--- config.mk ---
export PLATFORM = asap7
export DESIGN_NAME = fifo_pop_arbiter
export DESIGN_NICKNAME = d
export VERILOG_FILES = /design/src/rtl/fifo_pop_arbiter.sv
export SDC_FILE = /design/constraint.sdc
export NUM_CORES = 1
export LEC_CHECK = 0
export ABC_AREA = 1
export BUFFER_PORTS_ARGS = -buffer_cell BUFx4_ASAP7_75t_R
export CAP_MARGIN = 20
export CORE_MARGIN = 0.75
export CORE_UTILIZATION = 49
export CORNER = WC
export CTS_CLUSTER_DIAMETER = 8
export DETAILED_ROUTE_END_ITERATION = 6
export PLACE_DENSITY = 0.87
export SLEW_MARGIN = 10
export SYNTH_ARGS = -nofsm -noshare
export SYNTH_HDL_FRONTEND = slang
export SYNTH_SLANG_ARGS = --single-unit
export TNS_END_PERCENT = 50
--- constraint.sdc ---
# times in ps, capacitances in fF
create_clock -name clk -period 480 [get_ports clk]
set_input_delay 72 -clock clk [delete_from_list [all_inputs] [get_ports clk]]
set_output_delay 72 -clock clk [all_outputs]
set_load 2 [all_outputs]
--- src/rtl/fifo_pop_arbiter.sv ---
// fifo_pop_arbiter: round-robin read-side controller for four source FIFOs.
// Pops at most one non-empty FIFO per cycle, applies a per-source burst
// limit and honours downstream pause. Each popped word is forwarded two
// edges after its read strobe, together with its source ID.
module fifo_pop_arbiter #(
    parameter int unsigned DATA_SIZE = 10,
    parameter int unsigned BURST_MAX = 4
) (
    input  logic                 clk,
    input  logic                 reset,
    input  logic [3:0]           fifo_empty,
    input  logic [DATA_SIZE-1:0] data_in0,
    input  logic [DATA_SIZE-1:0] data_in1,
    input  logic [DATA_SIZE-1:0] data_in2,
    input  logic [DATA_SIZE-1:0] data_in3,
    input  logic                 downstream_pause,
    output logic [3:0]           read,
    output logic [DATA_SIZE-1:0] data_out,
    output logic                 valid_out,
    output logic [1:0]           src_id,
    output logic [15:0]          word_count
);

    typedef enum logic [1:0] {
        IDLE   = 2'd0,
        ACTIVE = 2'd1,
        PAUSED = 2'd2
    } state_t;

    localparam logic [3:0] BURST_LIM = 4'(BURST_MAX);

    state_t               r_state;
    state_t               w_state_next;
    logic [1:0]           r_cur;
    logic [3:0]           r_burst_cnt;
    logic                 r_pend;
    logic [1:0]           r_pend_id;
    logic [DATA_SIZE-1:0] r_data_out;
    logic                 r_valid_out;
    logic [1:0]           r_src_id;
    logic [15:0]          r_word_count;

    logic                 w_cur_ok;
    logic                 w_found;
    logic [1:0]           w_grant;
    logic [1:0]           w_idx;
    logic                 w_pop;
    logic                 w_any_ready;
    logic [DATA_SIZE-1:0] w_sel_data;

    assign w_any_ready = ~&fifo_empty;

    // Grant selection: stay on the current source while its burst allows,
    // otherwise scan cur+1, cur+2, cur+3 and finally cur again.
    always_comb begin
        w_cur_ok = !fifo_empty[r_cur] && (r_burst_cnt < BURST_LIM);
        w_found  = 1'b0;
        w_grant  = r_cur;
        w_idx    = '0;
        if (w_cur_ok) begin
            w_found = 1'b1;
            w_grant = r_cur;
        end else begin
            for (int unsigned k = 1; k <= 4; k++) begin
                w_idx = r_cur + 2'(k);
                if (!w_found && !fifo_empty[w_idx]) begin
                    w_found = 1'b1;
                    w_grant = w_idx;
                end
            end
        end
    end

    // Read strobe: one-hot on the grant, blocked by pause and by reset.
    always_comb begin
        w_pop = w_found && !downstream_pause && reset;
        read  = w_pop ? (4'b0001 << w_grant) : '0;
    end

    // Next-state logic: pause dominates, then any non-empty source.
    always_comb begin
        w_state_next = r_state;
        case (r_state)
            IDLE, ACTIVE, PAUSED: begin
                if (downstream_pause) begin
                    w_state_next = PAUSED;
                end else if (w_any_ready) begin
                    w_state_next = ACTIVE;
                end else begin
                    w_state_next = IDLE;
                end
            end
            default: w_state_next = IDLE;
        endcase
    end

    // State, burst bookkeeping and pop tracking for the capture stage.
    always_ff @(posedge clk) begin
        if (!reset) begin
            r_state     <= IDLE;
            r_cur       <= '0;
            r_burst_cnt <= '0;
            r_pend      <= 1'b0;
            r_pend_id   <= '0;
        end else begin
            r_state <= w_state_next;
            r_pend  <= w_pop;
            if (w_pop) begin
                r_pend_id <= w_grant;
                // w_cur_ok implies the grant is cur; every other pop, including
                // the wrap-around re-grant of an over-limit cur, restarts the burst.
                if (w_cur_ok) begin
                    r_burst_cnt <= r_burst_cnt + 4'd1;
                end else begin
                    r_cur       <= w_grant;
                    r_burst_cnt <= 4'd1;
                end
            end
        end
    end

    // Select the word presented by the source popped on the previous edge.
    always_comb begin
        w_sel_data = data_in0;
        case (r_pend_id)
            2'd0: w_sel_data = data_in0;
            2'd1: w_sel_data = data_in1;
            2'd2: w_sel_data = data_in2;
            2'd3: w_sel_data = data_in3;
            default: w_sel_data = data_in0;
        endcase
    end

    // Capture stage: forward the pending word, count forwarded words.
    always_ff @(posedge clk) begin
        if (!reset) begin
            r_data_out   <= '0;
            r_valid_out  <= 1'b0;
            r_src_id     <= '0;
            r_word_count <= '0;
        end else if (r_pend) begin
            r_data_out   <= w_sel_data;
            r_src_id     <= r_pend_id;
            r_valid_out  <= 1'b1;
            r_word_count <= r_word_count + 16'd1;
        end else begin
            r_valid_out <= 1'b0;
        end
    end

    assign data_out   = r_data_out;
    assign valid_out  = r_valid_out;
    assign src_id     = r_src_id;
    assign word_count = r_word_count;

endmodule

==> metrics.txt, run 1 <==
worst hold slack=38.1 ps; full die area=111 µm²; Final setup violation count=10; antenna viol nets, final=0; Primary FF master, synth=DFFHQNx1; PortBufs=79; Die Ht=10.5 µm; detailed-router iteration count before antenna repair=3; FF-to-FF Start=r_cur[0]; number of top-level pins=80; ys async rst share=0%; VDD IR max=1.25 mV; TNS Setup=-624 ps; via count=3167; placed cell count=514; crit path time final=596 ps; fin nets=512; Synth Cell Area=39.8 µm²; top-area cell type share of the netlist area=27.1%; unrepaired setup endpoints after global routing=yes; layout cell share with drive strength beyond 1=36.7%; Critical path destination=read[0]; die width=10.5 µm; DPL Wire Length=616 µm; Area Growth Syn to Fin=31.6%; GR Util All Layers=8.94%; Min-Delay Path Class=input port to register; detailed-route DRC error count=0; vias per cell=5.95; arrival time worst endpoint=524 ps; Final Hold Fails=0; n_diodes=0; post-synthesis sequential area ratio=27.1%; Tot Pwr=216 µW; worst r2r dst=r_pend_id[0]; Slew HR=40.1%; PwrDens=4120 nW/µm²; Slew @ Worst Pin=192 ps; register clock-pin slew on the reported worst setup and hold paths=59 ps; Netlist cell types=28; total congestion overflow=0; Max Clock Skew=7.64 ps; Bufs on Longest Clock Path=2; drt total wl=771 µm; WL/cell=1.45 µm; First DRT Iteration DRCs=46; status=finished with violations; Crit. End Element=output pin; root buffer cell=BUFx2; CP Launch Point=r_cur[0]; Fmax=1680 MHz; count of final max-slew check failures=0; Initial Util=49.8%; register bit count reported by yosys=37; yosys warns=1; CTS Buf Count=5; Worst Path Max Fanout=5; clock tree sinks=37; Core ar.=79.9 µm²; first-pass GRT wire length=1320 µm; fin cells=532; CTS tree=done; critical path class=register to output pin; fin util=65.6%; reg2reg path depth=12; Synth Net Count=400; post-synthesis area per instance=0.113 µm²; Max Cap Viol=0; vias in the first global route=3222; CP Launch Type=register; main area contributors after synthesis=DFFHQNx1, NAND2x1, NOR2x1, AOI21x1, INVx1; GP Congestion=0.554; reg2reg setup slack=-48 ps; Syn Inst Count=353; failing checks=setup timing; H-Tree Level Count=2; fin worst setup slack=-116 ps; standard-cell rows=33; clock latency on the worst-skew pair=79 ps; pin count of the biggest net entering global routing=26; fin crit share=124%; cell taking the most area after synthesis=DFFHQNx1; CP Data Required Time=408 ps; Leak=0.703 µW
## worst max-delay path: stages, from the launching register on
cell and delay [ps]:
DFFHQNx1 97, BUFx6f 43, XOR2x2 67, OAI21x1 30
NAND2x2 26, NOR2x2 24, BUFx3 34, AOI21x1 31
OAI21x1 35, NOR2x1 26, BUFx6f 28
## layout by cell type, fill, tap and decap left out, types with 2 or more instances in the layout
cell type / instances
NAND2x2: 4
AND3x1: 10
AND4x1: 3
AOI211x1: 2
NOR3x1: 4
NOR2x1: 43
AOI22x1: 6
OAI21x1: 21
BUFx3: 6
NAND3x1: 5
AOI21x1: 31
AO21x1: 13
OR3x1: 14
AND2x2: 4
OA211x2: 6
INVx1: 64
XOR2x2: 7
NAND2x1: 42
OA21x2: 12
OR2x2: 2
DFFHQNx1: 37
BUFx4: 75
INVx2: 5
BUFx6f: 7
BUFx2: 36
## cells in the mapped netlist, types with 7 or more instances
library cell and n:
NAND2x1 43, AO21x1 13, AND3x1 10, DFFHQNx1 37
OAI21x1 21, XOR2x2 7, AOI21x1 31, NOR2x1 43
BUFx2 10, INVx1 66, OA21x2 12, OR3x1 14
## layer usage
metal,GRT usage (%),part of all wire (%),wire (µm),vias up
M2,19.4,36,279,1642
M6,0,0,0,0
M7,0,0,0,-
M5,2.49,3.8,29,0
M4,1.91,9.6,74,46
M3,19.2,50,388,137
M1,-,-,-,1342
## flip-flops by register name (all words and copies together) (netlist names)
signal,count
data_out,10
r_burst_cnt,3
r_cur,2
r_pend,1
r_pend_id,2
src_id,2
valid_out,1
word_count,16
## kinds of logic after synthesis
family	count (synthesis)	share of synthesized area, %
simple gates	133	31.7
compound gates	91	26.0
buf+inv	84	11.9
flops	37	27.1
xor+xnor	8	3.22
## through the flow
step	cell area, µm²	worst slack (ps)
after floorplan	39.8	4.72
after global placement	50.7	-22.1
after detailed placement	50.7	-30.4
after CTS	52.3	-122
after global routing	52.4	-144
final	52.4	-116
## final cells by class
type,count,area [µm²]
Clock buffer,6,0.437
Tap cell,66,1.92
Timing Repair Buffer,119,11.5
Fill cell,425,27.5
Multi-Input combinational cell,232,24.3
Clock inverter,2,0.175
Sequential cell,37,10.8
Inverter,70,3.24
## power breakdown
group / internal [µW] / switching (µW)
clock: 11.8 / 25.2
combinational: 47.5 / 49.4
sequential: 77.5 / 3.47
## worst min-delay path by stage
stage / from / endpoint / depth (start not counted)
floorplan: data_in2[4] / data_out[4] / 2
global placement: data_out[8] / data_out[8] / 2
detailed placement: data_out[7] / data_out[7] / 2
CTS: reset / word_count[1] / 2
global route: reset / word_count[3] / 2
finish: reset / word_count[9] / 2
## repair_timing
item	4_1_cts	5_1_grt
resized for setup	13	6
pin swaps	13	9
gates cloned	1	0
hold endpoints to repair	0	0
setup buffers	8	4
hold buffers	0	0
setup endpoints to repair	10	12
Power figures use the tool's default switching activity.
==> inputs of run 2 (changes only) <==
==> constraint.sdc (replaced) <==
# times in ps, capacitances in fF
create_clock -name clk -period 480 [get_ports clk]
set_input_delay 48 -clock clk [delete_from_list [all_inputs] [get_ports clk]]
set_output_delay 48 -clock clk [all_outputs]
set_load 2 [all_outputs]
==> run 2 against run 1 <==
The run still ends with setup timing unresolved. Critical path depth rose by 1. Global-route usage barely moved. Combinational power shrank 2.3%. Fmax grew 5.5%. Cell count is 1.7% lower. Largest power group unchanged. Via count down 2.7%. Routed wire length is 0.91% higher.
==> metrics.txt, run 2 (synthesis results as in run 1) <==
status=finished with violations; failing checks=setup timing; fin crit share=118%; Max Clock Skew=6.42 ps; clock latency on the worst-skew pair=79 ps; fin nets=503; number of top-level pins=80; Bufs on Longest Clock Path=2; VDD IR max=1.16 mV; DPL Wire Length=626 µm; die width=10.5 µm; Final setup violation count=8; fin cells=523; total congestion overflow=0; Max Cap Viol=0; arrival time worst endpoint=516 ps; H-Tree Level Count=2; detailed-route DRC error count=0; detailed-router iteration count before antenna repair=4; CTS Buf Count=5; Slew @ Worst Pin=189 ps; PortBufs=79; Slew HR=40.9%; root buffer cell=BUFx2; first-pass GRT wire length=1310 µm; crit path time final=564 ps; full die area=111 µm²; Initial Util=49.8%; clock tree sinks=37; Core ar.=79.9 µm²; GR Util All Layers=8.93%; First DRT Iteration DRCs=49; antenna viol nets, final=0; number of flip-flops under the largest register name=16; WL/cell=1.49 µm; fin worst setup slack=-84.4 ps; CP Data Required Time=432 ps; pin count of the biggest net entering global routing=26; Min-Delay Path Class=input port to register; CTS tree=done; Crit. End Element=output pin; placed cell count=505; layout cell share with drive strength beyond 1=35.9%; fin util=64.8%; Area Growth Syn to Fin=30.0%; vias per cell=5.89; fill count=440; vias in the first global route=3099; Die Ht=10.5 µm; most common cell after layout, fill and taps aside=BUFx4; standard-cell rows=33; critical path class=register to output pin; count of final max-slew check failures=0; CP Launch Type=register; Final Hold Fails=0; Fmax=1770 MHz; drt total wl=778 µm; most frequent cells in the layout=BUFx4, INVx1, NAND2x1; GP Congestion=0.554; via count=3081; unrepaired setup endpoints after global routing=yes; PwrDens=4140 nW/µm²; Leak=0.689 µW; register clock-pin slew on the reported worst setup and hold paths=55 ps; Tot Pwr=214 µW; Worst Path Max Fanout=8; n_diodes=0
-- run 2: worst paths after layout --
kind / start / end / slack, ps / cells after the start
worst max-delay path: r_cur[0] / read[3] / -84 / 11
worst min-delay path: data_in2[4] / data_out[4] / 14 / 3
worst max register to register: r_cur[0] / r_pend_id[0] / -22 / 11
worst min register to register: r_pend / word_count[0] / 96 / 2
-- run 2: worst max-delay path: stages (launching register included) --
cell	delay (ps)
DFFHQNx1	89
BUFx6f	39
BUFx3	38
NAND2x1	18
AOI21x1	19
NOR2x1	33
BUFx2	39
OAI21x1	28
NAND3x1	29
NAND3x1	38
NOR2x1	22
BUFx4	44
-- run 2: final cells by class --
class / instances / area (µm²) / share of cell area (%)
well taps: 66 / 1.92 / 3.72
clock buffers: 7 / 0.554 / 1.07
inverters: 70 / 3.24 / 6.25
flip-flops and latches: 37 / 10.8 / 20.8
multi-input cells: 232 / 24.4 / 47.2
clock inverters: 1 / 0.0729 / 0.141
repair buffers: 110 / 10.7 / 20.8
-- run 2: per-stage QoR --
| stage | setup WS (ps) | setup TNS (ps) | area (µm²) | hold WS (ps) |
|---|---|---|---|---|
| floorplan | 28.7 | 0 | 39.8 | 66.8 |
| global placement | -1.32 | -1.48 | 50.0 | 97.5 |
| detailed placement | -10.6 | -22.4 | 50.0 | 99.7 |
| CTS | -86.4 | -351 | 51.7 | 14.2 |
| global route | -106 | -569 | 51.8 | 9.21 |
| finish | -84.4 | -376 | 51.8 | 13.8 |
-- run 2: per-layer routing --
layer | up-vias | routed length [µm] | part of all wire (%) | global-route usage, %
M5 | 0 | 21 | 2.7 | 2.30
M6 | 0 | 0 | 0 | 0
M4 | 39 | 78 | 10 | 2.21
M7 | - | 0 | 0 | 0
M3 | 163 | 395 | 51 | 18.8
M1 | 1324 | - | - | -
M2 | 1555 | 282 | 36 | 19.8
-- run 2: report_power, final --
part / switching [µW] / leakage [µW] / internal [µW]
Sequential: 3.36 / 0.0975 / 77.5
Combinational: 49.2 / 0.583 / 45.6
Clock: 24.5 / 0.00860 / 13.6
Total: 77.1 / 0.689 / 137
-- run 2: timing repair --
| item | CTS | global route |
|---|---|---|
| setup endpoints to repair | 4 | 9 |
| pin swaps | 11 | 6 |
| gates resized for setup | 11 | 1 |
| hold buffers | 0 | 0 |
| setup buffers | 9 | 1 |
==> inputs of run 3 (changes only) <==
- ABC_AREA: 1 -> default
- CORE_UTILIZATION: 49 -> 47
==> run 3 against run 2 <==
The flow still finishes with violations (setup timing). Sequential share of layout area up 4.6 points. Non-clock buffer count fell by 13. Fmax increased by 4.7%. Clock power up 22%. Combinational power shrank 47%. Critical path depth fell by 4. Via count down 16%. Power is 19% lower. Global-route usage shrank 0.43 points. Worst hold slack worse by 3.3 ps. Design area fell by 18%. Largest power group is now sequential cells. Highest routed layer unchanged.
==> metrics.txt, run 3 <==
critical path class=register to output pin; standard-cell rows=30; crit path time final=539 ps; slowest stage delay, CP=96 ps; count of final max-slew check failures=0; Crit. End Element=output pin; most common cell after layout, fill and taps aside=BUFx4; register clock-pin slew on the reported worst setup and hold paths=53 ps; Max Clock Skew=7.80 ps; share of power burned in registers=44.7%; Area Growth Syn to Fin=31.2%; root buffer cell=BUFx2; unrepaired setup endpoints after global routing=yes; fin crit share=112%; Final setup violation count=4; GR Util All Layers=8.50%; Core ar.=66.9 µm²; most frequent cells in the layout=BUFx4, INVx1, DFFHQNx1; largest family of logic cells by synthesized area=simple AND/OR/NAND/NOR gates; Max Cap Viol=0; fill count=376; full die area=96.0 µm²; adder-cell share of the synthesized area=0%; layout cell share with drive strength beyond 1=53.4%; vias per cell=6.38; Worst Path Max Fanout=6; drt total wl=655 µm; Netlist cell types=31; DPL Wire Length=516 µm; M2 Wirelength=234 µm; First DRT Iteration DRCs=53; XOR/XNOR Fraction of Synth Area=2.03%; main area contributors after synthesis=DFFHQNx1, OA211x2, BUFx2, AND3x1, INVx1; Syn Inst Count=271; clock tree sinks=37; Bufs on Longest Clock Path=2; Synth Cell Area=32.4 µm²; Multi-input gate area=17.4 µm²; via count=2603; H-Tree Level Count=2; cell taking the most area after synthesis=DFFHQNx1; yosys warns=1; Min-Delay Path Class=input port to register; Sequential Area=10.8 µm²; most common cell in the netlist=INVx1; critical path, cell by cell=BUFx6f -> NOR2x1 -> OA211x2 -> AO21x1 -> OR4x2 -> OA211x2 -> BUFx6f; Slew @ Worst Pin=178 ps; Primary FF master, synth=DFFHQNx1; TNS Setup=-234 ps; VDD IR max=1.16 mV; number of top-level pins=80; CP Data Required Time=432 ps; FF-to-FF Start=word_count[2]; Fmax=1850 MHz; number of flip-flops under the largest register name=16; post-synthesis simple-gate area fraction=26.8%; total congestion overflow=0; power share of the clock group=26.6%; CP Launch Type=register; detailed-route DRC error count=0; post-synthesis compound-gate area fraction=24.4%; status=finished with violations; Synth Net Count=318; failing checks=setup timing; Slew HR=44.4%; Post-CTS Hold Fix Bufs=0; Critical path destination=read[1]; worst r2r dst=word_count[8]; reg2reg setup slack=51 ps; vias in the first global route=2629; CP Launch Point=r_cur[1]; P_int=128 µW; Die Ht=9.80 µm; arrival time worst endpoint=491 ps; DR WL M4=46 µm; clock latency on the worst-skew pair=76 ps; n_diodes=0; fin nets=394; P_sw=45.3 µW; post-synthesis sequential area ratio=33.3%; top cells by count, synth=INVx1, DFFHQNx1, OA211x2; die width=9.80 µm; PortBufs=79; Switching Fraction=26.0%; post-synthesis area per instance=0.119 µm²; reg2reg path depth=6; GP Congestion=0.627; pin count of the biggest net entering global routing=37; ys async rst share=0%; Leak=0.629 µW; CTS tree=done; antenna viol nets, final=0; register bit count reported by yosys=37; Final Hold Fails=0; top-area cell type share of the netlist area=33.3%; Initial Util=48.4%; CTS Buf Count=5; WL/cell=1.61 µm; combinational group share of total power=28.7%; worst hold slack=10.5 ps; M3 wire len=323 µm; first-pass GRT wire length=1090 µm; detailed-router iteration count before antenna repair=2; fin worst setup slack=-59.2 ps; slowest cell on the critical path=DFFHQNx1; PwrDens=4110 nW/µm²
run 3: routing by layer:
metal	vias to the layer above	global-route usage, %	share of wire, %
M1	1070	-	-
M2	1322	17.5	36
M3	148	16.9	49
M4	63	2.60	7.0
M5	0	4.43	7.6
M6	0	0	0
M7	-	0	0
run 3: worst min-delay path by stage:
stage,depth (start not counted),start,to,slack [ps]
floorplan,3,reset,r_burst_cnt[2],97
global placement,3,reset,r_burst_cnt[2],101
detailed placement,3,reset,r_burst_cnt[2],102
CTS,3,reset,r_burst_cnt[2],8
global route,3,reset,r_burst_cnt[2],6
finish,3,reset,r_burst_cnt[2],10
run 3: what timing repair did:
action | CTS | global route
cloned | 1 | 0
setup buffers | 6 | 2
endpoints found under the setup margin | 4 | 4
endpoints found under the hold margin | 0 | 0
gates resized for setup | 16 | 2
pin swaps | 10 | 9
run 3: metrics by stage:
step	instance area, µm²	total power (µW)	utilization (%)	std cells	setup slack [ps]
after floorplan	32.4	115	-	271	-0.333
after global placement	40.4	127	60.4	391	24.9
after detailed placement	40.4	128	60.4	391	18.7
after CTS	42.2	174	63.1	406	-66.8
after global routing	42.5	180	63.4	408	-77.3
final	42.5	174	63.4	408	-59.2
run 3: cell families after synthesis:
family | after synthesis
xor gates and xnor gates | 4
and+or+nand+nor | 96
AOI/OAI and AO/OA | 66
DFF | 37
buffers and inverters | 68
run 3: cell type report:
class | count | share of cell area [%]
clock buffer | 8 | 1.99
multi-input combinational | 166 | 40.9
tap | 60 | 4.12
timing repair buffer | 97 | 23.3
inverter | 40 | 4.33
sequential | 37 | 25.4
run 3: critical path: cells and delay by family (launching register included):
kind | cells | cell delay, ps
compound gates | 3 | 155
buf+inv | 2 | 68
flops | 1 | 96
simple gates | 2 | 96
run 3: power by group through the flow:
stage	Combinational, µW	Sequential [µW]	Clock, µW
global placement	46.1	81.0	0
global route	52.2	78.3	49.1
floorplan	34.8	80.6	0
CTS	49.2	78.0	46.8
detailed placement	46.6	81.0	0
finish	50.1	78.0	46.3
